### src/rtl/bus_fabric.sv
// Memory-map interconnect: registered region decode, per-region wait states, ready handshake,
// sticky unmapped-access error and last-access monitor. Define BUS_FABRIC_ACCESS_CNT_EN for rd/wr counters.
module bus_fabric #(
  parameter int ADDR_W = 8,
  parameter int DATA_W = 8,
  parameter int N_REG  = 4,
  parameter logic [N_REG*ADDR_W-1:0] REG_BASE = {8'hFF, 8'h24, 8'h20, 8'h00},
  parameter logic [N_REG*ADDR_W-1:0] REG_MASK = {8'hFF, 8'hFC, 8'hFC, 8'hE0},
  parameter logic [N_REG*4-1:0]      REG_WAIT = {4'd0, 4'd1, 4'd0, 4'd0}
) (
  input  logic                    clk,
  input  logic                    rst,
  input  logic [ADDR_W-1:0]       adrs,
  input  logic                    mem_read,
  input  logic                    mem_write,
  input  logic [DATA_W-1:0]       cpu_wdata,
  output logic [DATA_W-1:0]       cpu_rdata,
  output logic                    ready,
  output logic [N_REG-1:0]        s_cs,
  output logic                    s_rd,
  output logic                    s_wr,
  output logic [ADDR_W-1:0]       s_adrs,
  output logic [DATA_W-1:0]       s_wdata,
  input  logic [N_REG*DATA_W-1:0] s_rdata,
  output logic                    bus_err,
  output logic [ADDR_W-1:0]       last_adrs,
  output logic [DATA_W-1:0]       last_data
`ifdef BUS_FABRIC_ACCESS_CNT_EN
  ,
  output logic [15:0]             rd_cnt,
  output logic [15:0]             wr_cnt
`endif
);
  localparam int IDX_W = (N_REG > 1) ? $clog2(N_REG) : 1;

  typedef enum logic [2:0] {S_IDLE, S_WAIT, S_ERR, S_ACK, S_HOLD} state_t;
  state_t state, state_nx;

  logic [IDX_W-1:0] idx, hit_idx;
  logic             hit, is_rd, is_err;
  logic [3:0]       wcnt;

  // Scan high to low so the lowest-index hit is the one that sticks.
  always_comb begin
    hit     = 1'b0;
    hit_idx = '0;
    for (int k = N_REG - 1; k >= 0; k--) begin
      if ((adrs & REG_MASK[k*ADDR_W +: ADDR_W]) == REG_BASE[k*ADDR_W +: ADDR_W]) begin
        hit     = 1'b1;
        hit_idx = IDX_W'(k);
      end
    end
  end

  always_comb begin
    state_nx = state;
    case (state)
      S_IDLE: begin
        if (mem_read && mem_write)     state_nx = S_ERR;
        else if (mem_read ^ mem_write) state_nx = hit ? S_WAIT : S_ERR;
      end
      S_WAIT:  if (wcnt == 4'd0) state_nx = S_ACK;
      S_ERR:   state_nx = S_ACK;
      S_ACK:   state_nx = S_HOLD;
      S_HOLD:  if (!mem_read && !mem_write) state_nx = S_IDLE;
      default: state_nx = S_IDLE;
    endcase
  end

  always_comb begin
    for (int k = 0; k < N_REG; k++)
      s_cs[k] = (state == S_WAIT) && (idx == IDX_W'(k));
    s_rd  = (state == S_WAIT) && (wcnt == 4'd0) && is_rd;
    s_wr  = (state == S_WAIT) && (wcnt == 4'd0) && !is_rd;
    ready = (state == S_ACK);
  end

  always_ff @(posedge clk or posedge rst) begin
    if (rst) begin
      state     <= S_IDLE;
      idx       <= '0;
      is_rd     <= 1'b0;
      is_err    <= 1'b0;
      wcnt      <= '0;
      s_adrs    <= '0;
      s_wdata   <= '0;
      cpu_rdata <= '0;
      bus_err   <= 1'b0;
      last_adrs <= '0;
      last_data <= '0;
`ifdef BUS_FABRIC_ACCESS_CNT_EN
      rd_cnt    <= '0;
      wr_cnt    <= '0;
`endif
    end else begin
      state <= state_nx;
      case (state)
        S_IDLE: if (mem_read || mem_write) begin
          s_adrs  <= adrs;
          s_wdata <= cpu_wdata;
          idx     <= hit_idx;
          is_rd   <= mem_read;
          is_err  <= (mem_read && mem_write) || !hit;
          wcnt    <= REG_WAIT[hit_idx*4 +: 4];
        end
        S_WAIT: begin
          if (wcnt != 4'd0) wcnt <= wcnt - 4'd1;
          else if (is_rd)   cpu_rdata <= s_rdata[idx*DATA_W +: DATA_W];
        end
        S_ERR: begin
          cpu_rdata <= '1;
          bus_err   <= 1'b1;
        end
        S_ACK: begin
          last_adrs <= s_adrs;
          last_data <= is_rd ? cpu_rdata : s_wdata;
`ifdef BUS_FABRIC_ACCESS_CNT_EN
          if (!is_err && is_rd && rd_cnt != 16'hFFFF)  rd_cnt <= rd_cnt + 16'd1;
          if (!is_err && !is_rd && wr_cnt != 16'hFFFF) wr_cnt <= wr_cnt + 16'd1;
`endif
        end
        default: ;
      endcase
    end
  end
endmodule

### config.mk
export PLATFORM = asap7
export DESIGN_NAME = bus_fabric
export DESIGN_NICKNAME = d
export VERILOG_FILES = /design/src/rtl/bus_fabric.sv
export SDC_FILE = /design/constraint.sdc
export NUM_CORES = 1
export LEC_CHECK = 0
export BUFFER_PORTS_ARGS = -buffer_cell BUFx4_ASAP7_75t_R
export CORE_ASPECT_RATIO = 0.6
export CORE_UTILIZATION = 25
export CORNER = BC
export CTS_BUF_LIST = BUFx4_ASAP7_75t_R
export CTS_CLUSTER_SIZE = 28
export DETAILED_ROUTE_END_ITERATION = 8
export HOLD_SLACK_MARGIN = 3.0
export PLACE_DENSITY = 0.49
export SYNTH_ARGS = -nofsm -noshare
export SYNTH_HDL_FRONTEND = slang
export SYNTH_SLANG_ARGS = --single-unit
export TNS_END_PERCENT = 10
### constraint.sdc
# times in ps, capacitances in fF
create_clock -name clk -period 220 [get_ports clk]
set_input_delay 11 -clock clk [delete_from_list [all_inputs] [get_ports clk]]
set_output_delay 11 -clock clk [all_outputs]
set_load 1 [all_outputs]
* Word-level counts from Yosys, hierarchy flattened
Cells that the tools add are included.
** Storage, ports and cells
- Memory bits (read-only) :: 0
- Latch bits :: 0
- Output and inout bits :: 48
- RAM bits :: 0
- Register bits after elaboration :: 51
- Memories :: 0
- Logic and storage cells :: 76
- Input bits :: 52
** Cells by class
- Div/mod/pow operators :: 0
- Reduce and logical (&&, ||, !) cells :: 24
- Bitwise operators :: 1
- Magnitude comparators :: 0
- Equal/unequal tests :: 17
- Multiplexer cells :: 21
- $add $sub $neg :: 1
- Multipliers :: 0
- Shifts and indexed selects :: 2
** Operators with widths (count)
- $shiftx A32 B6 Y8 :: 1
- $mux W8 :: 3
- $pmux W8 S2 :: 1
- $shiftx A16 B5 Y4 const A :: 1
- $pmux W3 S5 :: 1
- $eq A6 B4 Y1 const B :: 2
- $mux W3 :: 4
- $mux W2 :: 5
- $ne A2 B2 Y1 const B :: 5
- $logic_and A1 B1 Y1 :: 9
- $reduce_and A3 Y1 :: 3
- $eq A8 B8 Y1 const B :: 1
- $logic_not A8 Y1 :: 1
- $mux W4 :: 2
- $pmux W4 S2 :: 1
- $eq A3 B2 Y1 const B :: 2
- $eq A2 B2 Y1 const B :: 2
- $logic_not A4 Y1 :: 1
- $mux W1 :: 4
- $reduce_bool A2 Y1 :: 2
- $reduce_bool A4 Y1 :: 1
- $sub A4 B1 Y4 const B :: 1
- $eq A3 B1 Y1 const B :: 1
- $eq A3 B3 Y1 const B :: 1
- 9 further kinds :: 11

* Depth between registers and ports, before layout
Gate-level depths: netlist (run 1).
- Word-level depth :: 9
- Gate-level depth with buffers :: 7
- Mapped depth without buffers :: 5

* Worst setup path after synthesis (run 1)
Ideal clock, no wire load.
- Kind :: register to register
- From :: register state[2]
- To :: register last_adrs[0]
- Buffers on the path :: 3
- Required time :: 205.4 ps
- Arrival time :: 175.5 ps
- Setup time :: 14.6 ps
- Cell stages (with the launch flop) :: 8
- Path slack :: 29.8 ps
- Clock period less this slack :: 190.2 ps
- Path through :: DFFASRHQNx1 INVx1 OR3x1 BUFx3 INVx2 BUFx3 BUFx3 OA21x2
** Between the ends
- Word-level cells in the longest chain between the ends :: 1
** Ends and longest elaborated chain
- start: declaration :: line 37 : state_t state, state_nx;
- start signal: assignment :: line 96 : state <= state_nx;
- $eq A3 B2 Y1
- named net ready :: line 18 : output logic ready,
- end signal: assignment :: line 115 : last_adrs <= s_adrs;
- end: declaration :: line 26 : output logic [ADDR_W-1:0] last_adrs,
The timed path passes the listed nets, and every way through them passes these cells.
A chain may end at the register's enable or synchronous reset.

* Worst setup path after layout (run 1)
- From :: register wcnt[3]
- To :: output s_rd
** Between the ends
- Word-level cells in the longest chain between the ends :: 3
** Ends and longest elaborated chain
- start: declaration :: line 41 : logic [3:0] wcnt;
- start signal: assignment :: line 104 : wcnt <= REG_WAIT[hit_idx*4 +: 4];
- start signal: assignment :: line 107 : if (wcnt != 4'd0) wcnt <= wcnt - 4'd1;
- $logic_not A4 Y1 :: line 73 : s_rd = (state == S_WAIT) && (wcnt == 4'd0) && is_rd;
- $logic_and A1 B1 Y1 (2 in series) :: line 73
- end: declaration :: line 20 : output logic s_rd,
Every way passes these cells.

==> metrics.log, run 1 <==
INFO  metric critical_path_peak_fanout = 9
INFO  metric place.detailed.hpwl = approximately 840 um
INFO  metric floorplan.rows = 36
INFO  metric number_of_antenna_cells_inserted = 0
INFO  metric cap_violations = 0
INFO  metric rsz_0062_raised_after_global_routing = yes
INFO  metric min-delay-path-class = in -> async
INFO  metric dieArea = 221 sq um
INFO  metric syn_area = a little over 40 sq um
INFO  metric power-per-cell-area = 37,700 mW/mm^2
INFO  metric rr_worst_depth = 5
INFO  metric post-synth-top-count-cell = INVx1
INFO  metric post_synth_num_cell_types = 30
INFO  metric setup.worst_path.end_class = output pin
INFO  metric ios = 100
INFO  metric wl = ~1.1 mm
INFO  metric route.detailed.vias_per_inst = roughly 6.1
INFO  metric cts_tree = done
INFO  metric top_cells_by_area_synth = DFFASRHQNx1, AO21x1, OA21x2, INVx1, NAND2x1
INFO  metric hold_violations = 0
INFO  metric cts_root_buffer = BUFx4
INFO  metric totalNegativeSetupSlack = 0 ps
INFO  metric cts_max_level = 2
INFO  metric first_global_vias = ~3,500
INFO  metric finalCriticalPeriod = between 200 and 250 ps
INFO  metric finalCritPeriodShare = 98.9%
INFO  metric finish.net_count = ~560
INFO  metric final_estimated_routing_congestion_in_global_placement = a little over 0.5
INFO  metric cts.clk_slew.worst_paths = roughly 24 ps
INFO  metric fin_cells = 577
INFO  metric finalClockSkew = 3.59 ps
INFO  metric area_growth = 46.1%
INFO  metric slew_viol_final = 0
INFO  metric postSynth.topFlopCell = DFFASRHQNx1
INFO  metric layout.filler_cells = about 840
INFO  metric final_design_area_no_fill = ~60 sq um
INFO  metric maximum_operating_frequency = around 4600 MHz
INFO  metric final_util = a little under two fifths
INFO  metric power_leakage = between 0.03 and 0.04 uW
INFO  metric dr.pass1.iters = 4
INFO  metric placed_cells = 518
INFO  metric dpl-instance-area = 55.0 sq um
INFO  metric cts_max_path_buffers = 2
INFO  metric initial_utilization = ~26%
INFO  metric final-setup-viol-count = 0
INFO  metric cts_sinks = slightly above 50
INFO  metric grt_max_degree = 52
INFO  metric count_of_unresolved_drc_violations_after_routing = 0
INFO  metric timing.critical_path.arrival = between 200 and 250 ps
INFO  metric synthCells = just over 300
INFO  metric die_height = roughly 12 um
INFO  metric netlist.area_leader.share = between 40% and 50%
INFO  metric synth.yosys.warnings = 1
INFO  metric pre_cts_ws = between 30 and 40 ps
INFO  metric synthTopCellsByCount = INVx1, DFFASRHQNx1, AO21x1
INFO  metric tightestPinTransition = between 100 and 150 ps
INFO  metric synth_top_area_cell = DFFASRHQNx1
INFO  metric design.core.area = 160 sq um
INFO  metric syn-mean-instance-area = approximately 0.14 sq um
INFO  metric timing_worst_setup_path_type = reg -> out
INFO  metric run_status = finished clean
INFO  metric port-buffer-count = 99
INFO  metric synth_async_sr_flop_share = 100%
INFO  metric number_of_buffers_added_by_the_clock_tree_synthesis_step = 5
INFO  metric final_critical_path_setup_slack = 2.32 ps
INFO  metric wl_m4 = roughly 100 um
INFO  metric wl_m2 = approximately 500 um
INFO  metric critPathLaunchType = flip-flop
INFO  metric final_layout_size_suffix_gt1_share = between 40 and 50%
INFO  metric drt.antenna.violating_nets = 0
INFO  metric sequential_area_share_after_synthesis = between 40% and 50%
INFO  metric number_of_flip_flops_and_latches_in_the_synthesized_netlist = 51
INFO  metric clkLatencyLatePin = around 46 ps
INFO  metric wire_length_of_the_first_global_routing_pass = about 1.7 mm
INFO  metric vdd.ir_drop.worst = roughly 12,000 uV
INFO  metric wl_per_cell = 1.91 um
INFO  metric global_route_overflow = 0
INFO  metric via_total_after_detailed_routing = between 3,000 and 4,000
INFO  metric max-slew-margin-rel = 54.4%
INFO  metric drt_iter0_markers = between 100 and 150
INFO  metric grt_use_total = 6.13%
INFO  metric die_width = 18.5 um
INFO  metric m3_wirelength = approximately 450 um
INFO  metric worstPathRequired = about 210 ps
through the flow:
stage | total power, uW | hold WS, ps
3_5_place_dp | 2030 | 33.2
6_report | 2260 | 4.88
4_1_cts | 2270 | 3.18
5_1_grt | 2360 | 4.20
2_1_floorplan | 1630 | 13.9
3_3_place_gp | 2020 | 33.2
state kept, by name, summed over array words and instances, names as in the netlist:
register / count
state: 3
idx: 2
last_adrs: 8
wcnt: 4
s_adrs: 8
last_data: 8
s_wdata: 8
cpu_rdata: 8
is_rd: 1
bus_err: 1
timing repair:
item / 4_1_cts / 5_1_grt
gates resized for setup: 2 / 3
setup endpoints to repair: 7 / 7
pin swaps: 0 / 0
hold buffers: 44 / 1
setup buffers: 6 / 0
hold endpoints to repair: 27 / 1
critical path, stage by stage (launching register included):
cell and delay (ps):
DFFASRHQNx1 47, AND4x2 35, AND5x2 34, BUFx4f 21, BUFx4 22
path summary, 6_finish.rpt:
kind	from	to	slack [ps]
worst max-delay path	wcnt[3]	s_rd	2
worst min-delay path	rst	s_wdata[1]	5
worst max register to register	state[0]	s_wdata[0]	35
worst min register to register	cpu_rdata[7]	cpu_rdata[7]	43
max in group asynchronous	rst	s_adrs[6]	172
min in group clk	mem_read	state[0]	5
cells in the final DEF, fill, tap and decap left out, drive strengths merged:
master / n
NAND2: 28
AND4: 5
AND3: 13
OAI22: 1
AOI22: 8
AOI21: 5
OA21: 27
AND5: 1
AO32: 1
OA211: 16
TIEHI: 51
OAI21: 10
AND2: 1
OR3: 4
AOI211: 1
OR2: 10
INV: 63
AO221: 1
OR4: 1
CKINVDC: 1
AO21: 37
DFFASRHQN: 51
BUF: 167
NOR2: 2
per-layer routing:
| layer | vias to the layer above | share of wire, % | track usage (%) |
|---|---|---|---|
| M5 | 2 | 4.8 | 1.88 |
| M6 | 0 | 0 | 0 |
| M3 | 225 | 41 | 10.5 |
| M4 | 65 | 9.5 | 2.25 |
| M2 | 1900 | 45 | 15.6 |
| M1 | 1348 | - | - |
| M7 | - | 0 | 0 |
cell families (layout without fill, tap and decap cells):
group           after synthesis  count (layout)  synth area share [%]
buf+inv                      78             231                  10.4
flops                        51              51                  47.1
simple gates                 65              65                  14.7
compound gates              107             107                  27.7
other cells                   1              51                 0.107
final cells by class:
cell class	instances	area, sq um	area share (%)
well taps	72	2.10	3.50
repair buffers	162	15.0	25.0
flip-flops and latches	51	19.3	32.2
clock inverters	3	0.554	0.923
inverters	61	2.76	4.59
clock buffers	5	0.510	0.851
multi-input cells	172	17.5	29.2
tie cells	51	2.23	3.72
report_power, final:
group / internal, uW / switching (uW) / total (uW)
logic: 731 / 632 / 1360
registers: 595 / 95.3 / 690
clock network: 69.0 / 137 / 206
total: 1400 / 864 / 2260
No activity file was read; power rests on OpenSTA's default activity.
==> run 2, diff against run 1 <==
Settings changed: PLACE_DENSITY 0.49 to default, RECOVER_POWER from default to 100.
==> run 2 against run 1 <==
  * Critical path depth is the same
  * Die area unchanged
  * Via count up 1.8%
  * Final cell count is 0.69% lower
==> metrics.log, run 2 (same netlist as run 1, synthesis figures left out) <==
INFO  metric floorplan.rows = 36 (unchanged)
INFO  metric cts_max_level = 2 (unchanged)
INFO  metric final-setup-viol-count = 0 (unchanged)
INFO  metric number_of_antenna_cells_inserted = 0 (unchanged)
INFO  metric finalClockSkew = 3.36 ps (was 3.59 ps)
INFO  metric count_of_unresolved_drc_violations_after_routing = 0 (unchanged)
INFO  metric cts_max_path_buffers = 2 (unchanged)
INFO  metric cts.clk_slew.worst_paths = 23 ps (was 24 ps)
INFO  metric die_width = 18.5 um (unchanged)
INFO  metric tightestPinTransition = 175 ps (was 146 ps)
INFO  metric final_util = 37.0% (was 37.5%)
INFO  metric cts_sinks = 51 (unchanged)
INFO  metric dr.pass1.iters = 3 (was 4)
INFO  metric timing.critical_path.arrival = 204 ps (was 207 ps)
INFO  metric finalCriticalPeriod = 215 ps (was 218 ps)
INFO  metric min-delay-path-class = in -> reg (was in -> async)
INFO  metric cap_violations = 0 (unchanged)
INFO  metric wl = 1.10 mm (about the same)
INFO  metric slew_viol_final = 0 (unchanged)
INFO  metric grt_use_total = 6.10% (was 6.13%)
INFO  metric die_height = 11.9 um (unchanged)
INFO  metric critical_path_peak_fanout = 9 (unchanged)
INFO  metric setup.worst_path.end_class = output pin (unchanged)
INFO  metric port-buffer-count = 99 (unchanged)
INFO  metric maximum_operating_frequency = 4660 MHz (was 4590 MHz)
INFO  metric cts_root_buffer = BUFx4 (unchanged)
INFO  metric design.core.area = 160 sq um (unchanged)
INFO  metric drt_iter0_markers = 113 (was 101)
INFO  metric route.detailed.vias_per_inst = 6.29 (was 6.14)
INFO  metric clkLatencyLatePin = 45 ps (was 46 ps)
INFO  metric cts_tree = done (unchanged)
INFO  metric hold_violations = 0 (unchanged)
INFO  metric wl_per_cell = 1.92 um (was 1.91 um)
INFO  metric finish.net_count = 552 (was 556)
INFO  metric number_of_buffers_added_by_the_clock_tree_synthesis_step = 5 (unchanged)
INFO  metric ios = 100 (unchanged)
INFO  metric initial_utilization = 25.6% (unchanged)
INFO  metric max-slew-margin-rel = 45.4% (was 54.4%)
INFO  metric place.detailed.hpwl = 838 um (was 840 um)
INFO  metric grt_max_degree = 52 (unchanged)
INFO  metric final_common_cell = BUFx4 (unchanged)
INFO  metric dpl-instance-area = 55.0 sq um (about the same)
INFO  metric run_status = finished clean (unchanged)
INFO  metric final_layout_size_suffix_gt1_share = 45.3% (was 45.7%)
INFO  metric power_leakage = 0.0324 uW (was 0.0329 uW)
INFO  metric wire_length_of_the_first_global_routing_pass = 1.71 mm (about the same)
INFO  metric power-per-cell-area = 37,400 mW/mm^2 (was 37,700 mW/mm^2)
INFO  metric rsz_0062_raised_after_global_routing = yes (unchanged)
INFO  metric vdd.ir_drop.worst = 11,100 uV (was 12,200 uV)
INFO  metric global_route_overflow = 0 (unchanged)
INFO  metric worstPathRequired = 209 ps (about the same)
INFO  metric dieArea = 221 sq um (unchanged)
INFO  metric finalCritPeriodShare = 97.6% (was 98.9%)
INFO  metric area_growth = 44.4% (was 46.1%)
INFO  metric timing_worst_setup_path_type = reg -> out (unchanged)
INFO  metric via_total_after_detailed_routing = 3,605 (was 3,540)
INFO  metric final_estimated_routing_congestion_in_global_placement = 0.553 (was 0.517)
INFO  metric final_design_area_no_fill = 59.3 sq um (was 60.0 sq um)
INFO  metric critPathLaunchType = flip-flop (unchanged)
INFO  metric drt.antenna.violating_nets = 0 (unchanged)
INFO  metric mostFrequentLayoutCells = BUFx4, INVx1, DFFASRHQNx1, TIEHIx1, BUFx2 (unchanged)
INFO  metric first_global_vias = 3,387 (was 3,450)
run 2: cell count changes in the layout (fill, tap and decap cells not counted), sizes merged:
cell	before	now
BUF	167	163
INV	63	64
CKINVDC	1	0
run 2: where the power goes:
part | total (uW) | internal, uW | switching, uW
Sequential | 702 | 595 | 106
Combinational | 1340 | 719 | 618
Clock | 178 | 60.6 | 118
Total | 2220 | 1370 | 842
run 2: metrics by stage:
step	hold WS, ps	setup TNS [ps]	total power [uW]	setup WS, ps	std cells
after floorplan	13.9	0	1630	29.8	352
after global placement	32.6	0	2020	34.4	518
after detailed placement	32.9	0	2030	33.4	518
after CTS	4.28	0	2230	0.302	572
after global routing	6.71	-2.14	2310	-1.26	573
final	7.68	0	2220	5.24	573
run 2: critical path, stage by stage, from the launching register on:
cell and delay [ps]:
DFFASRHQNx1 50, AND4x2 35, AND5x2 35, BUFx6f 19, BUFx4 20
run 2: repair_timing:
action                                  CTS  global route
gates resized for setup                   4             2
endpoints found under the hold margin    77             0
setup buffers                             1             1
hold buffers                             45             0
endpoints found under the setup margin    7             3
run 2: final timing paths:
| kind | start | end | slack, ps | cells after the start |
|---|---|---|---|---|
| worst max-delay path | wcnt[3] | s_rd | 5 | 4 |
| worst min-delay path | cpu_wdata[7] | s_wdata[7] | 8 | 4 |
| worst max register to register | state[1] | idx[1] | 33 | 5 |
| worst min register to register | cpu_rdata[3] | cpu_rdata[3] | 43 | 1 |
| max in group asynchronous | rst | wcnt[2] | 154 | 4 |
| min in group asynchronous | rst | s_wdata[2] | 32 | 4 |
run 2: cell type report:
class / count / area, sq um
multi-input cells: 172 / 17.5
inverters: 61 / 2.74
well taps: 72 / 2.10
clock buffers: 5 / 0.510
clock inverters: 3 / 0.190
flip-flops and latches: 51 / 19.3
repair buffers: 158 / 14.6
tie cells: 51 / 2.23
fillers: 811 / 101
run 2: per-layer routing:
layer	wire, um	GRT usage [%]	up-vias
M7	0	0	-
M6	0	0	0
M5	59	1.91	0
M4	89	2.07	64
M3	449	10.3	205
M2	505	15.7	1996
M1	-	-	1340
==> run 3, diff against run 2 <==
Settings changed: CORE_MARGIN from default to 2.
==> run 3 against run 2 <==
  * Via count is 1.6% higher
  * Final cell count is 1.2% higher
  * Count of clock-buffer cells in the layout grew 2
  * Highest routed layer unchanged
==> metrics.log, run 3 (same netlist as run 1, synthesis figures left out) <==
INFO  metric finalClockSkew = 3.21 ps (was 3.36 ps)
INFO  metric clkLatencyLatePin = 44 ps (was 45 ps)
INFO  metric number_of_buffers_added_by_the_clock_tree_synthesis_step = 5 (unchanged)
INFO  metric power.share.sequential = 31.1% (was 31.6%)
INFO  metric power.share.combinational = 60.6% (was 60.3%)
INFO  metric timing_worst_setup_path_type = reg -> out (unchanged)
INFO  metric grt_use_total = 5.07% (was 6.10%)
INFO  metric setup.worst_path.end_class = output pin (unchanged)
INFO  metric multiInputGateArea = 17.4 sq um (was 17.5 sq um)
INFO  metric finalCritPeriodShare = 98.0% (was 97.6%)
INFO  metric layout.filler_cells = 829 (was 811)
INFO  metric power_switching_share = 37.7% (was 38.0%)
INFO  metric layout.area.seq = 19.3 sq um (unchanged)
INFO  metric cts_root_buffer = BUFx4 (unchanged)
INFO  metric final_layout_size_suffix_gt1_share = 46.1% (was 45.3%)
INFO  metric critical_path_peak_fanout = 9 (unchanged)
INFO  metric port-buffer-count = 99 (unchanged)
INFO  metric final_estimated_routing_congestion_in_global_placement = 0.561 (was 0.553)
INFO  metric dr.pass1.iters = 4 (was 3)
INFO  metric pre_cts_ws = 33.7 ps (was 33.4 ps)
INFO  metric run_status = finished clean (unchanged)
INFO  metric grt_max_degree = 41 (was 52)
INFO  metric timing.critical_path.arrival = 205 ps (was 204 ps)
INFO  metric cts_max_path_buffers = 2 (unchanged)
INFO  metric final_common_cell = BUFx4 (unchanged)
INFO  metric design.core.area = 160 sq um (unchanged)
INFO  metric cts_sinks = 51 (unchanged)
INFO  metric power_leakage = 0.0327 uW (was 0.0324 uW)
INFO  metric floorplan.rows = 36 (unchanged)
INFO  metric placed_cells = 520 (was 518)
INFO  metric totalNegativeSetupSlack = 0 ps (unchanged)
INFO  metric maximum_operating_frequency = 4640 MHz (was 4660 MHz)
INFO  metric mostFrequentLayoutCells = BUFx4, INVx1, BUFx2 (was BUFx4, INVx1, DFFASRHQNx1, TIEHIx1, BUFx2)
INFO  metric hold_violations = 0 (unchanged)
INFO  metric wire_length_of_the_first_global_routing_pass = 1.88 mm (was 1.71 mm)
INFO  metric ios = 100 (unchanged)
INFO  metric finalCriticalPeriod = 216 ps (was 215 ps)
INFO  metric cts.clk_slew.worst_paths = 21 ps (was 23 ps)
INFO  metric vdd.ir_drop.worst = 11,000 uV (was 11,100 uV)
INFO  metric via_total_after_detailed_routing = 3,661 (was 3,605)
INFO  metric p_int = 1410 uW (was 1370 uW)
INFO  metric final_critical_path_setup_slack = 4.39 ps (was 5.24 ps)
INFO  metric finish.net_count = 559 (was 552)
INFO  metric count_of_unresolved_drc_violations_after_routing = 0 (unchanged)
INFO  metric cts_max_level = 2 (unchanged)
INFO  metric global_route_overflow = 0 (unchanged)
INFO  metric die_height = 13.9 um (was 11.9 um)
INFO  metric fin_cells = 580 (was 573)
INFO  metric min-delay-path-class = in -> reg (unchanged)
INFO  metric clockPowerShare = 8.3% (was 8.0%)
INFO  metric power-per-cell-area = 37,800 mW/mm^2 (was 37,400 mW/mm^2)
INFO  metric tightestPinTransition = 136 ps (was 175 ps)
INFO  metric final-setup-viol-count = 0 (unchanged)
INFO  metric cap_violations = 0 (unchanged)
INFO  metric die_width = 20.5 um (was 18.5 um)
INFO  metric critPathLaunchType = flip-flop (unchanged)
INFO  metric max-slew-margin-rel = 57.4% (was 45.4%)
INFO  metric drt.antenna.violating_nets = 0 (unchanged)
INFO  metric power_switching = 850 uW (was 842 uW)
INFO  metric wl = 1.22 mm (was 1.10 mm)
INFO  metric cts_tree = done (unchanged)
INFO  metric number_of_antenna_cells_inserted = 0 (unchanged)
INFO  metric first_global_vias = 3,461 (was 3,387)
INFO  metric dieArea = 286 sq um (was 221 sq um)
INFO  metric initial_utilization = 25.6% (unchanged)
INFO  metric worstPathRequired = 209 ps (about the same)
INFO  metric rsz_0062_raised_after_global_routing = yes (unchanged)
INFO  metric drt_iter0_markers = 72 (was 113)
INFO  metric wl_per_cell = 2.10 um (was 1.92 um)
INFO  metric route.detailed.vias_per_inst = 6.31 (was 6.29)
INFO  metric place.detailed.hpwl = 981 um (was 838 um)
INFO  metric slew_viol_final = 0 (unchanged)
INFO  metric final_util = 37.3% (was 37.0%)
INFO  metric area_growth = 45.6% (was 44.4%)
run 3: cell types whose count changed in the layout (fill, tap and decap cells not counted):
cell / delta
AND3x2: +1
AND3x4: -1
BUFx2: +5
BUFx3: +2
BUFx4: +2
INVx3: -2
run 3: worst paths after layout:
check | startpoint | end | slack, ps | cells past startpoint
min in group asynchronous | rst | s_wdata[3] | 8 | 4
max in group asynchronous | rst | wcnt[3] | 116 | 5
hold reg to reg | wcnt[3] | wcnt[3] | 43 | 1
hold / removal | mem_read | state[0] | 7 | 4
setup / recovery | wcnt[3] | s_rd | 4 | 4
setup reg to reg | state[0] | s_adrs[0] | 12 | 6
run 3: critical path, cell delays in order (launching register included):
cell         delay, ps
DFFASRHQNx1         49
AND4x2              35
AND5x2              35
BUFx6f              19
BUFx4               20
run 3: routing by layer:
layer  global-route usage (%)  wire length [um]  share of wire [%]  vias to the layer above
M4                       2.42               146                 12                       66
M3                       8.72               509                 42                      288
M2                       11.9               486                 40                     1953
M6                          0                 0                  0                        0
M7                          0                 0                  0                        -
M5                       1.94                75                6.2                        0
M1                          -                 -                  -                     1354
run 3: through the flow:
stage                     total power (uW)  hold WS, ps  instance area [sq um]
final                                 2260         7.26                   59.8
after global routing                  2350         5.99                   59.8
after CTS                             2270         5.63                   59.6
after detailed placement              2050         33.3                   55.2
after global placement                2040         33.3                   55.2
after floorplan                       1630         13.9                   43.2
run 3: repair_timing:
| action | 4_1_cts | 5_1_grt |
|---|---|---|
| hold buffers | 46 | 0 |
| endpoints found under the setup margin | 6 | 2 |
| setup buffers | 3 | 3 |
| gates resized for setup | 2 | 1 |
| hold endpoints to repair | 37 | 0 |
run 3: power groups by stage:
stage	Combinational (uW)	Sequential [uW]	Clock, uW
2_1_floorplan	923	706	0
3_3_place_gp	1320	720	0
3_5_place_dp	1330	720	0
4_1_cts	1370	704	190
5_1_grt	1440	712	199
6_report	1370	702	187
run 3: layout make-up:
class / count / area share, %
Tie cell: 51 / 3.73
Sequential cell: 51 / 32.3
Inverter: 61 / 4.56
Timing Repair Buffer: 165 / 25.4
Tap cell: 72 / 3.51
Multi-Input combinational cell: 172 / 29.2
Clock inverter: 1 / 0.0976
Clock buffer: 7 / 1.20
